`config.mk`:
```
export PLATFORM = ihp-sg13g2
export DESIGN_NAME = fetch_stage_flat
export DESIGN_NICKNAME = d
export VERILOG_FILES = /design/src/rtl/rv_pkg.sv /design/src/rtl/fetch_stage_if.sv /design/src/rtl/fetch_stage_if_id_reg.sv /design/src/rtl/fetch_stage.sv /design/src/flat_wrapper.sv
export SDC_FILE = /design/constraint.sdc
export NUM_CORES = 1
export LEC_CHECK = 0
export ABC_AREA = 0
export BUFFER_PORTS_ARGS = -buffer_cell sg13g2_buf_2
export CAP_MARGIN = 0
export CORE_MARGIN = 20
export CORE_UTILIZATION = 57
export CTS_BUF_LIST = sg13g2_buf_16
export DETAILED_ROUTE_END_ITERATION = 8
export PLACE_DENSITY = 0.95
export SLEW_MARGIN = 15
export SYNTH_ARGS = -nofsm -noshare
export SYNTH_HDL_FRONTEND = slang
export SYNTH_SLANG_ARGS = --single-unit
export TNS_END_PERCENT = 1
```
`constraint.sdc`:
```
create_clock -name clk -period 3.7 [get_ports clk]
set_input_delay 1.11 -clock clk [delete_from_list [all_inputs] [get_ports clk]]
set_output_delay 1.11 -clock clk [all_outputs]
set_load 0.01 [all_outputs]
```
`src/rtl/rv_pkg.sv`:
```
// rtl/rv_pkg.sv - shared RV32I core constants, opcodes and pipeline types
// Purpose: constants and types shared by the fetch stage and decode/control.
// Ports: none (package).
package rv_pkg;

  localparam logic [31:0] RESET_PC  = 32'hBFC0_0000;
  localparam logic [31:0] NOP_INSTR = 32'h0000_0013;  // addi x0,x0,0

  localparam logic [6:0] OPC_LUI      = 7'b0110111;
  localparam logic [6:0] OPC_AUIPC    = 7'b0010111;
  localparam logic [6:0] OPC_JAL      = 7'b1101111;
  localparam logic [6:0] OPC_JALR     = 7'b1100111;
  localparam logic [6:0] OPC_BRANCH   = 7'b1100011;
  localparam logic [6:0] OPC_LOAD     = 7'b0000011;
  localparam logic [6:0] OPC_STORE    = 7'b0100011;
  localparam logic [6:0] OPC_OP_IMM   = 7'b0010011;
  localparam logic [6:0] OPC_OP       = 7'b0110011;
  localparam logic [6:0] OPC_MISC_MEM = 7'b0001111;
  localparam logic [6:0] OPC_SYSTEM   = 7'b1110011;

  typedef struct packed {
    logic [31:0] instr;
    logic [31:0] pc;
    logic [31:0] pc_plus4;
    logic        valid;
  } if_id_t;

  typedef enum logic {
    BOOT = 1'b0,
    RUN  = 1'b1
  } fetch_state_t;

endpackage

```
`src/rtl/fetch_stage_if.sv`:
```
// rtl/fetch_stage_if.sv - instruction memory bus between fetch and imem
// Purpose: groups the synchronous instruction memory address/data pair.
// Signals: imem_addr (fetch -> memory), imem_rdata (memory -> fetch, 1-cycle latency).
interface fetch_stage_if;
  logic [31:0] imem_addr;
  logic [31:0] imem_rdata;

  modport master (output imem_addr, input imem_rdata);
  modport slave  (input imem_addr, output imem_rdata);
endinterface

```
`src/rtl/fetch_stage_if_id_reg.sv`:
```
// rtl/fetch_stage_if_id_reg.sv - IF/ID pipeline register with flush/stall priority
// Purpose: holds the fetched instruction for decode and counts valid loads.
// Ports: clk, rst_n (async active-low), flush, stall, bubble (fetch in BOOT),
//        d (next IF/ID contents), q (current IF/ID contents), count (valid loads).
module if_id_reg
  import rv_pkg::*;
#(
  parameter logic [31:0] BUBBLE_INSTR = 32'h0000_0013
) (
  input  logic        clk,
  input  logic        rst_n,
  input  logic        flush,
  input  logic        stall,
  input  logic        bubble,
  input  if_id_t      d,
  output if_id_t      q,
  output logic [31:0] count
);

  always_ff @(posedge clk or negedge rst_n) begin
    if (!rst_n) begin
      q     <= '{instr: BUBBLE_INSTR, pc: 32'h0, pc_plus4: 32'h0, valid: 1'b0};
      count <= 32'h0;
    end else if (flush || (!stall && bubble)) begin
      // Bubble keeps the old pc fields; only the instruction and valid change.
      q.instr <= BUBBLE_INSTR;
      q.valid <= 1'b0;
    end else if (!stall) begin
      q     <= d;
      count <= count + 32'h1;
    end
  end

endmodule

```
`src/rtl/fetch_stage.sv`:
```
// rtl/fetch_stage.sv - RV32I IF stage: PC, boot FSM, redirect and IF/ID register
// Purpose: drives the imem address, applies redirects/stalls/flushes, feeds decode.
// Ports: clk, rst_n (async active-low), stall_f, stall_d, flush_d,
//        redirect_valid, redirect_target, imem (fetch_stage_if.master),
//        instr_d, pc_d, pc_plus4_d, valid_d, fetch_count.
module fetch_stage #(
  parameter logic [31:0] RESET_PC  = rv_pkg::RESET_PC,
  parameter logic [31:0] NOP_INSTR = rv_pkg::NOP_INSTR
) (
  input  logic                  clk,
  input  logic                  rst_n,
  input  logic                  stall_f,
  input  logic                  stall_d,
  input  logic                  flush_d,
  input  logic                  redirect_valid,
  input  logic [31:0]           redirect_target,
  fetch_stage_if.master         imem,
  output logic [31:0]           instr_d,
  output logic [31:0]           pc_d,
  output logic [31:0]           pc_plus4_d,
  output logic                  valid_d,
  output logic [31:0]           fetch_count
);

  import rv_pkg::*;

  fetch_state_t state, next_state;
  logic [31:0]  pc_f, pc_next;
  if_id_t       if_id_next, if_id_q;

  always_ff @(posedge clk or negedge rst_n) begin
    if (!rst_n) begin
      state <= BOOT;
      pc_f  <= RESET_PC;
    end else begin
      state <= next_state;
      pc_f  <= pc_next;
    end
  end

  // In BOOT the memory has not yet returned the word at pc_f, so pc_f is
  // re-presented rather than advanced. A redirect still wins.
  always_comb begin
    next_state = RUN;
    pc_next    = pc_f + 32'h4;
    if (redirect_valid) begin
      pc_next = redirect_target & ~32'h3;
    end else if (stall_f || state == BOOT) begin
      pc_next = pc_f;
    end
  end

  assign imem.imem_addr = pc_next;

  always_comb begin
    if_id_next.instr    = imem.imem_rdata;
    if_id_next.pc       = pc_f;
    if_id_next.pc_plus4 = pc_f + 32'h4;
    if_id_next.valid    = 1'b1;
  end

  if_id_reg #(
    .BUBBLE_INSTR(NOP_INSTR)
  ) u_if_id_reg (
    .clk    (clk),
    .rst_n  (rst_n),
    .flush  (flush_d),
    .stall  (stall_d),
    .bubble (state == BOOT),
    .d      (if_id_next),
    .q      (if_id_q),
    .count  (fetch_count)
  );

  assign instr_d    = if_id_q.instr;
  assign pc_d       = if_id_q.pc;
  assign pc_plus4_d = if_id_q.pc_plus4;
  assign valid_d    = if_id_q.valid;

endmodule

```
`src/flat_wrapper.sv`:
```
// flat-port wrapper written by rule: the top's interface ports become plain ports
module fetch_stage_flat import rv_pkg::*;
#(
  parameter logic [31:0] RESET_PC  = rv_pkg::RESET_PC,
  parameter logic [31:0] NOP_INSTR = rv_pkg::NOP_INSTR
)
  (clk, rst_n, stall_f, stall_d, flush_d, redirect_valid, redirect_target, instr_d, pc_d, pc_plus4_d, valid_d, fetch_count, imem_imem_addr, imem_imem_rdata);
  fetch_stage_if imem_i ();
  input  logic clk;
  input  logic rst_n;
  input  logic stall_f;
  input  logic stall_d;
  input  logic flush_d;
  input  logic redirect_valid;
  input  logic [31:0] redirect_target;
  output logic [31:0] instr_d;
  output logic [31:0] pc_d;
  output logic [31:0] pc_plus4_d;
  output logic valid_d;
  output logic [31:0] fetch_count;
  output wire logic [$bits(imem_i.imem_addr)-1:0] imem_imem_addr;
  input wire logic [$bits(imem_i.imem_rdata)-1:0] imem_imem_rdata;
  assign imem_imem_addr = imem_i.imem_addr;
  assign imem_i.imem_rdata = imem_imem_rdata;
  fetch_stage #(.RESET_PC(RESET_PC), .NOP_INSTR(NOP_INSTR)) u_core (.clk(clk), .rst_n(rst_n), .stall_f(stall_f), .stall_d(stall_d), .flush_d(flush_d), .redirect_valid(redirect_valid), .redirect_target(redirect_target), .imem(imem_i), .instr_d(instr_d), .pc_d(pc_d), .pc_plus4_d(pc_plus4_d), .valid_d(valid_d), .fetch_count(fetch_count));
endmodule
```
==> results.md, run 1 <==
* Crit-path most repeated cell: buf_2
* I/O Buffers at approximately 230
* Reg clk slew, reported paths at 0.02 ns
* Period minus WS final at 3.395 ns
* GPL Wtd Cong at around 0.59
* Layout cell share with drive strength beyond 1 at roughly 29%
* Maximum vdd drop at 0.003926 V
* Int Power at ~4.7 mW
* Vias per cell at approximately 6.5
* Std-Cell Rows at 39
* Crit-path max FO at 6
* Switching Share at between 15 and 20%
* Outcome: finished with violations
* Final number of hold-violating endpoints at 0
* Max-cap viol count at 0
* Tightest Pin Transition at about 0.46 ns
* DRC errors left at 0
* Primary FF master, synth: dfrbpq_1
* Die Width at around 190 um
* Setup bufs post-CTS at 0
* Pleak at approximately 490 nW
* FF-to-FF setup slack at 1.86 ns
* Cells after Synth at around 700
* Slew headroom at between 80 and 90%
* Starting DRT DRC Count at approximately 500
* Syn_area_per_cell at around 19 um^2
* Clk sinks at between 150 and 200
* Filler cell count at roughly 760
* Num CTS Buffers at 49
* Overflow after GRT at 0
* Setup violators final at 0
* Area after DPL at ~15,000 um^2
* Synth Net Count at roughly 770
* Setup crit end: imem_imem_addr[12]
* ANT nets after route at 0
* Worst reg2reg endpoint: u_core.pc_f[25]
* Tcrit/Tclk final at 91.76%
* Power density cells at between 300 and 400 nW/um^2
* Finished Cell Area at 17,700 um^2
* I/O Pins at 231
* Comb power frac at 8.2%
* Area of the multi-input gates at between 4000 and 5000 um^2
* Starting Density at about three fifths
* R2r startpoint: u_core.pc_f[3]
* Overall routing resource usage at between 10% and 20%
* Netlist cell types at 30
* Crit path cell chain: buf_2, nand2b_1, nor3_1, nand4_1, xor2_1, o21ai_1, buf_2
* RSZ-0062 raised after global routing: false
* Detail Placement HPWL at between 20 and 25 mm
* Seq pwr share at 46.6%
* Largest net degree at the start of global routing at 17
* Worst path slowest cell: nor3_1
* Synth-to-layout area growth at 32.20%
* Hold buffer count at cts at 0
* Global-route wire length before repair at roughly 50 mm
* Yosys warning count at 1
* Die ar. at 37,360 um^2
* Setup TNS at 0 ns
* Vias in the first global route at 6,286
* Place WS at ~0.36 ns
* Worst Setup Start Kind: input pin
* Core area at approximately 23,000 um^2
* Worst setup EP type: primary output
* Commonest cells after routing, fill and taps aside: 229 x buf_2, 160 x dfrbpq_1, 95 x nand2_1
* Pre-antenna DRT Iters at 4
* GRT Max-Usage Layer: Metal2
* Root Buffer: buf_16
* Die Ht at between 150 and 200 um
* Skew-Pair Late Insertion Delay at 0.29 ns
* Initial antenna violation count at 0
* Post-Route Utilization at 78.43%
* Wire per inst at between 30 and 40 um
* Maximum buffer depth of the clock tree at 3
* H-tree levels at 5
* CP delay by family, top: simple AND/OR/NAND/NOR gates
* Metal2 Usage GRT at just under 30%
* WP depth at 7
* CP bufs+invs at 2
* Cts repair resizes at 0
* Hold path depth at 2
* Mapped Area at 13,390 um^2
* FF+latch count, synth at 160
* R2r worst-path depth at 7
* Final count of pins violating max slew at 0
* Register area at approximately 7800 um^2
* Max-fanout violation count at 1
* Sequential cell area fraction in the yosys report at approximately three fifths
* Routed WL at roughly 33 mm
* Tap cells at 0
* WP data arrival at 2.29 ns
* Failing checks: fanout limit
* Largest stage delay on the critical path at around 0.34 ns
* TritonCTS clock tree: done
* Worst EP required at about 2.6 ns
* Final nets at between 1,000 and 1,500
* Switching pwr at between 1 and 1.5 mW
* Worst Skew at around 0.011 ns
* Fmax achieved at slightly below 300 MHz
* Kind of critical path: in2out
* Worst Setup SP: stall_f
* GR Util Metal3 at ~18%
* Commonest non-fill, non-tap cell in the layout: buf_2
* Routed via count at around 6,400
* Worst min-delay path class: reg2reg
* GR Layer Usage Metal4 at less than 1%
* Clock share of power at 45.2%
* Final worst slack at 0.3048 ns
* Diodes inserted at 0
-- synthesized netlist by cell type (8+ instances only) --
cell / n / area, um^2
dfrbpq_1: 160 / 7838
nand2_1: 95 / 689.5
o21ai_1: 73 / 662.3
xnor2_1: 55 / 798.3
buf_1: 40 / 290.3
inv_1: 39 / 212.3
xor2_1: 36 / 522.5
mux2_1: 31 / 562.5
a22oi_1: 29 / 314.6
nand3_1: 25 / 226.8
nand4_1: 24 / 261.3
nor2_1: 16 / 116.1
nand2b_1: 12 / 108.9
buf_2: 10 / 90.72
nor3_1: 8 / 72.58
-- cell families after synthesis --
| kind of cell | after synthesis | share of synthesized area (%) |
|---|---|---|
| XOR/XNOR | 91 | 9.864 |
| AND/OR/NAND/NOR | 220 | 14.57 |
| other | 1 | 0.05420 |
| flip-flops | 160 | 58.53 |
| AO/OA/AOI/OAI | 103 | 7.390 |
| buffers and inverters | 96 | 5.393 |
| multiplexers | 31 | 4.200 |
-- power groups by stage --
stage / combinational, mW / sequential (mW) / clock [mW]
after detailed placement: 0.462 / 2.70 / 0
final: 0.473 / 2.69 / 2.61
after global routing: 0.509 / 2.70 / 2.69
after floorplan: 0.192 / 2.69 / 0
after CTS: 0.475 / 2.69 / 2.61
after global placement: 0.446 / 2.69 / 0
-- routing by layer --
metal | routed length [um] | vias up
Metal1 | - | 3078
Metal2 | 16640 | 3107
Metal3 | 15000 | 242
Metal4 | 1387 | 4
Metal5 | 20 | -
-- layout make-up --
| class | count | share of cell area (%) |
|---|---|---|
| Sequential cell | 160 | 44.27 |
| Clock buffer | 49 | 12.55 |
| Timing Repair Buffer | 301 | 14.69 |
| Tie cell | 1 | 0.04099 |
| Multi-Input combinational cell | 445 | 27.25 |
| Inverter | 39 | 1.199 |
-- flip-flops by register name (all words and copies together) (netlist names) --
name and cells:
u_core.pc_f 32, u_core.state 1, u_core.u_if_id_reg.count 32, u_core.u_if_id_reg.q 95
-- worst register-to-register path: stages (launching register included) --
cell      delay, ns
dfrbpq_1       0.27
nand4_1        0.38
nor3_2         0.25
buf_1          0.20
buf_1          0.18
nand4_1        0.18
xor2_1         0.15
o21ai_1        0.10
-- through the flow --
step / power [mW] / hold WS, ns / instances
floorplan: 2.886 / 0.2625 / 702
global placement: 3.134 / 0.2702 / 946
detailed placement: 3.158 / 0.2712 / 946
CTS: 5.771 / 0.2814 / 995
global route: 5.904 / 0.2968 / 995
finish: 5.768 / 0.2783 / 995
-- worst min path at each step --
stage | end | start | slack [ns]
floorplan | u_core.u_if_id_reg.q[65] | u_core.u_if_id_reg.q[65] | 0.26
global placement | u_core.u_if_id_reg.count[31] | u_core.u_if_id_reg.count[31] | 0.27
detailed placement | u_core.u_if_id_reg.count[31] | u_core.u_if_id_reg.count[31] | 0.27
CTS | u_core.u_if_id_reg.q[17] | u_core.u_if_id_reg.q[17] | 0.28
global route | u_core.u_if_id_reg.q[17] | u_core.u_if_id_reg.q[17] | 0.30
finish | u_core.u_if_id_reg.q[23] | u_core.u_if_id_reg.q[23] | 0.28
Power figures use the tool's default switching activity.
==> run 2: changes to the inputs <==
CORE_UTILIZATION = 48   (was 57)
PLACE_DENSITY = 0.88   (was 0.95)
clock period = 3 ns   (was 3.7 ns; I/O delays follow)
==> run 2 against run 1 <==
Compared with the run above:
- the run still ends with fanout limit unresolved
- clock-buffer cell count unchanged
- via count down 6.4%
- first-iteration DRC count down 25%
- routed wire length down 7.8%
- critical path depth unchanged
- sequential power up 23%
- clock power up 23%
- clock skew up 0.0012 ns
- sequential share of layout area down 0.068 points
- register-to-register slack worse by 0.52 ns
- flip-flop and latch count unchanged
==> results.md, run 2 (synthesized netlist as in run 1, its figures left out) <==
* Clk sinks at 160
* Clock share of power at a little under half
* Outcome: finished with violations
* Worst Skew at about 0.012 ns
* Initial antenna violation count at 0
* Tightest Pin Transition at about 0.46 ns
* Power, Total at slightly above 7 mW
* Period minus WS final at 2.934 ns
* Num CTS Buffers at a little under 50
* Place WS at ~0.076 ns
* ANT nets after route at 0
* DRC errors left at 0
* I/O Pins at ~230
* Vias in the first global route at a little over 6,000
* Worst EP required at 2.10 ns
* Failing checks: fanout limit
* Crit-path max FO at 4
* Diodes inserted at 0
* GPL Wtd Cong at just under 0.6
* Maximum buffer depth of the clock tree at 3
* Setup violators final at 0
* FF-to-FF setup slack at about 1.3 ns
* Detail Placement HPWL at about 23 mm
* Tcrit/Tclk final at between 90% and 100%
* Std-Cell Rows at 43
* Int Power at 5.810 mW
* Global-route wire length before repair at between 40 and 50 mm
* Overall routing resource usage at around 9.3%
* Slew headroom at 81.56%
* Die Ht at 207.0 um
* Reg clk slew, reported paths at 0.02 ns
* Max-fanout violation count at 1
* WP data arrival at around 2 ns
* Vias per cell at between 6 and 7
* Switching pwr at between 1 and 1.5 mW
* Commonest non-fill, non-tap cell in the layout: buf_2
* Synth-to-layout area growth at 32.41%
* DR WL Metal4 at about 770 um
* Max-cap viol count at 0
* Cts repair resizes at 0
* Worst Setup Start Kind: input pin
* Max reg flops at 95
* Final worst slack at ~0.066 ns
* Worst setup EP type: primary output
* Setup crit end: imem_imem_addr[28]
* Setup bufs post-CTS at 0
* Commonest cells after routing, fill and taps aside: 232 x buf_2, 160 x dfrbpq_1, 95 x nand2_1
* Largest regs: u_core.u_if_id_reg.q (95), u_core.pc_f (32), u_core.u_if_id_reg.count (32)
* Final number of hold-violating endpoints at 0
* I/O Buffers at between 200 and 250
* Root Buffer: buf_16
* R2r startpoint: u_core.pc_f[10]
* Routed WL at approximately 30 mm
* Seq pwr share at 46.8%
* Routed via count at between 6,000 and 7,000
* RSZ-0062 raised after global routing: true
* Worst reg2reg endpoint: u_core.pc_f[25]
* Final count of pins violating max slew at 0
* Worst Setup SP: stall_f
* Die Width at between 200 and 250 um
* Final nets at roughly 1,100
* Die ar. at 42,860 um^2
* Starting DRT DRC Count at 374
* R2r worst-path depth at 6
* Top reg by flops: u_core.u_if_id_reg.q
* Layout cell share with drive strength beyond 1 at between 20% and 30%
* Overflow after GRT at 0
* Hold buffer count at cts at 0
* Comb power frac at under 10%
* Largest net degree at the start of global routing at 17
* Fmax achieved at approximately 340 MHz
* WL Metal2 at 15.40 mm
* Wire per inst at between 30 and 40 um
* Power density cells at approximately 400 nW/um^2
* Starting Density at between 40 and 50%
* Metal3 routed wirelength at around 14 mm
* Kind of critical path: in2out
* Core area at 27,070 um^2
* Switching Share at approximately 18%
* Pleak at 753.5 nW
* Skew-Pair Late Insertion Delay at approximately 0.29 ns
* Tap cells at 0
* TritonCTS clock tree: done
* Pre-antenna DRT Iters at 4
* Maximum vdd drop at 0.004279 V
* Worst min-delay path class: reg2reg
* H-tree levels at 5
## run 2: how the worst min path moves through the flow
| stage | from | endpoint | slack, ns | cells past startpoint |
|---|---|---|---|---|
| 3_5_place_dp | u_core.u_if_id_reg.count[31] | u_core.u_if_id_reg.count[31] | 0.27 | 1 |
| 4_1_cts | u_core.u_if_id_reg.count[31] | u_core.u_if_id_reg.count[31] | 0.28 | 1 |
| 5_1_grt | u_core.u_if_id_reg.count[31] | u_core.u_if_id_reg.count[31] | 0.29 | 1 |
| 6_report | u_core.u_if_id_reg.q[22] | u_core.u_if_id_reg.q[22] | 0.28 | 2 |
| 2_1_floorplan | u_core.u_if_id_reg.q[65] | u_core.u_if_id_reg.q[65] | 0.26 | 2 |
| 3_3_place_gp | u_core.u_if_id_reg.count[31] | u_core.u_if_id_reg.count[31] | 0.27 | 1 |
## run 2: through the flow
step / area (um^2) / utilization [%] / setup TNS [ns] / hold WS (ns) / cells
global route: 17730 / 65.50 / -0.01851 / 0.2876 / 998
floorplan: 13390 / - / 0 / 0.2625 / 702
global placement: 15490 / 57.23 / 0 / 0.2671 / 947
CTS: 17720 / 65.44 / 0 / 0.2790 / 996
detailed placement: 15490 / 57.23 / 0 / 0.2736 / 947
finish: 17730 / 65.50 / 0 / 0.2806 / 998
## run 2: layout make-up
type                            count  area (um^2)
Clock buffer                       49         2223
Fill cell                        1175         9341
Inverter                           39        212.3
Multi-Input combinational cell    445         4824
Sequential cell                   160         7838
Tie cell                            1        7.258
Timing Repair Buffer              304         2627
## run 2: routing by layer
metal | up-vias | track usage (%) | share of wire [%]
Metal1 | 3080 | - | -
Metal2 | 2801 | 22.57 | 51
Metal3 | 131 | 15.24 | 47
Metal4 | 6 | 0.1570 | 2.5
Metal5 | - | 0 | 0.049
## run 2: power groups by stage
| stage | clock, mW | combinational [mW] | sequential, mW |
|---|---|---|---|
| after floorplan | 0 | 0.236 | 3.32 |
| after global placement | 0 | 0.554 | 3.32 |
| after detailed placement | 0 | 0.566 | 3.32 |
| after CTS | 3.22 | 0.570 | 3.31 |
| after global routing | 3.32 | 0.614 | 3.33 |
| final | 3.20 | 0.562 | 3.31 |
## run 2: critical path, cell delays in order
cell and delay, ns:
buf_2 0.06, nor2b_1 0.13, nand4_1 0.27, nor4_1 0.25
xnor2_1 0.19, mux2_1 0.14, buf_2 0.08
==> run 3: changes to the inputs <==
CORE_UTILIZATION = 40   (was 48)
PLACE_DENSITY = 0.76   (was 0.88)
SYNTH_HIERARCHICAL = 1   (was unset)
==> run 3 against run 2 <==
Compared with the run above:
- the flow still finishes with violations (fanout limit)
- critical path type unchanged
- via count decreased by 5.3%
- synthesized area increased by 1.1%
- non-clock buffer count decreased by 1
==> results.md, run 3 <==
* Outcome: finished with violations
* Failing checks: fanout limit
* Pre-antenna DRT Iters at 4
* Fmax achieved at roughly 340 MHz
* Setup bufs post-CTS at 0
* Largest stage delay on the critical path at about 0.3 ns
* Max-fanout violation count at 1
* DRC errors left at 0
* I/O Pins at between 200 and 250
* Vias per cell at ~5.8
* WP data arrival at 2.02 ns
* Largest regs: u_core/u_if_id_reg/q (97), u_core/pc_f (32), u_core/u_if_id_reg/count (32)
* Crit-path most repeated cell: buf_2
* Num CTS Buffers at slightly below 50
* Cts repair resizes at 0
* ANT nets after route at 0
* Synth top area share at around 59%
* CP delay by family, top: simple AND/OR/NAND/NOR gates
* Clk sinks at between 150 and 200
* TritonCTS clock tree: done
* H-tree levels at 5
* Power density cells at ~400 nW/um^2
* Netlist cell types at 32
* Die Width at ~220 um
* Starting DRT DRC Count at 239
* Reg clk slew, reported paths at approximately 0.02 ns
* Overflow after GRT at 0
* Highest metal used: Metal4
* Commonest non-fill, non-tap cell in the layout: buf_2
* Finished Cell Area at approximately 18,000 um^2
* Synth area leaders: dfrbpq_1 59%, mux2_1 9.2%, xnor2_1 7.5%, a22oi_1 2.8%, nand2_1 2.4%
* Crit-path max FO at 6
* WL Metal2 at 14.67 mm
* R2r worst-path depth at 7
* DR WL Metal4 at 446 um
* GPL Wtd Cong at 0.6177
* FF+latch count, synth at 162
* Hold buffer count at cts at 0
* Root Buffer: buf_16
* Maximum vdd drop at 0.004112 V
* Wire per inst at approximately 30 um
* Kind of critical path: in2out
* Syn_area_per_cell at between 20 and 25 um^2
* Skew-Pair Late Insertion Delay at approximately 0.28 ns
* Top cell type by total area after synthesis: dfrbpq_1
* Diodes inserted at 0
* Global-route wire length before repair at roughly 45 mm
* Hold path depth at 1
* Crit path cell chain: buf_2, nand3b_1, or4_2, nor3_2, buf_2, mux2_2, nor2b_1, buf_2
* Tap cells at 0
* Worst Setup Start Kind: input pin
* Primary FF master, synth: dfrbpq_1
* Post-Route Utilization at 55.49%
* Final count of pins violating max slew at 0
* Area after DPL at about 16,000 um^2
* Period minus WS final at just under 3 ns
* Filler cell count at approximately 1,700
* R2r startpoint: u_core/pc_f[2]
* Sequential cell area fraction in the yosys report at 58.62%
* Yosys warning count at 5
* Die ar. at between 50,000 and 60,000 um^2
* I/O Buffers at ~230
* Pleak at approximately 1100 nW
* Worst path slowest cell: or4_2
* Commonest cells after routing, fill and taps aside: 230 x buf_2, 162 x dfrbpq_1, 73 x buf_1
* Worst setup EP type: primary output
* Worst EP required at 2.10 ns
* Die Ht at about 220 um
* Tightest Pin Transition at ~0.43 ns
* Starting Density at between 40% and 50%
* Detail Placement HPWL at 23.14 mm
* Vias in the first global route at around 6,000
* Setup TNS at 0 ns
* Largest net degree at the start of global routing at 17
* Tcrit/Tclk final at between 90% and 100%
* Area of the multi-input gates at approximately 5000 um^2
* Most frequent cells after synthesis: 162 x dfrbpq_1, 70 x xnor2_1, 69 x mux2_1
* Worst min-delay path class: reg2reg
* Hold_sp: u_core/u_if_id_reg/count[14]
* FF-to-FF setup slack at roughly 1.1 ns
* Worst Skew at around 0.0053 ns
* Maximum buffer depth of the clock tree at 3
* Final number of hold-violating endpoints at 0
* Slew headroom at between 80% and 90%
* Overall routing resource usage at between 7 and 8%
* Initial antenna violation count at 0
* Metal3 routed wirelength at 14.67 mm
* Core area at 32,580 um^2
* Final nets at around 1,100
* Max-cap viol count at 0
* Mapped Area at around 14,000 um^2
* Layout cell share with drive strength beyond 1 at 29.43%
* Power, Total at 7.248 mW
* Setup violators final at 0
* Top reg by flops: u_core/u_if_id_reg/q
* Std-Cell Rows at 47
* Worst Hold End: u_core/u_if_id_reg/count[14]
* CP bufs+invs at 3
* Routed WL at 29.79 mm
* RSZ-0062 raised after global routing: false
* Cells after Synth at roughly 660
* Routed via count at around 5,700
* Register area at around 7900 um^2
* Count leader, synth: dfrbpq_1
* Worst Setup SP: stall_f
* Worst reg2reg endpoint: u_core/u_if_id_reg/q[22]
* Synth-to-layout area growth at 33.50%
* Max reg flops at between 90 and 100
-- run 3: changes by cell type in the layout (fill, tap and decap cells not counted), moves of 3 or more --
| cell | change |
|---|---|
| a22oi_1 | +6 |
| and2_1 | +6 |
| inv_1 | +15 |
| mux2_1 | +38 |
| mux2_2 | +4 |
| nand2_1 | -51 |
| nand3_1 | -3 |
| nor2_1 | +7 |
| nor2b_1 | +3 |
| nor3_1 | +3 |
| o21ai_1 | -45 |
| xnor2_1 | +15 |
| xor2_1 | -21 |
-- run 3: cell type report --
class	instances	share of cell area, %
Clock buffer	49	12.30
Clock inverter	2	0.06023
Inverter	52	1.566
Multi-Input combinational cell	412	27.61
Sequential cell	162	43.91
Tie cell	2	0.08030
Timing Repair Buffer	303	14.47
-- run 3: how the worst max path moves through the flow --
stage	endpoint	depth (start not counted)
after floorplan	imem_imem_addr[31]	5
after global placement	imem_imem_addr[29]	8
after detailed placement	imem_imem_addr[28]	8
after CTS	imem_imem_addr[28]	8
after global routing	imem_imem_addr[28]	8
final	imem_imem_addr[29]	8
-- run 3: cells by family after synthesis --
kind of cell              count (synthesis)  synth area share, %
xor gates and xnor gates                 85                9.114
buffers and inverters                    87                4.463
muxes                                    73                9.837
and+or+nand+nor                         190                13.16
other                                     1              0.05361
AOI/OAI and AO/OA                        64                4.748
DFF                                     162                58.62
-- run 3: where the power goes --
group          switching [mW]  internal, mW
sequential              0.140          3.26
clock                   0.848          2.36
combinational           0.307         0.327
-- run 3: routing by layer --
metal   up-vias  global-route usage, %
Metal1     3041                      -
Metal2     2590                  17.49
Metal3       67                  13.75
Metal4        0                 0.1911
Metal5        -                      0
-- run 3: worst reg2reg max path: stages (launching register included) --
cell	delay [ns]
dfrbpq_1	0.27
nand4_1	0.22
buf_1	0.18
nor4_2	0.38
nand3_1	0.33
nor2_1	0.12
xor2_1	0.16
mux2_1	0.11
-- run 3: stage by stage --
step / instances / hold WS, ns / worst slack [ns]
3_5_place_dp: 931 / 0.2825 / 0.08472
3_3_place_gp: 931 / 0.2755 / 0.1158
5_1_grt: 982 / 0.2979 / 0.02783
2_1_floorplan: 663 / 0.2625 / 0.3527
6_report: 982 / 0.2856 / 0.08062
4_1_cts: 982 / 0.2890 / 0.07612
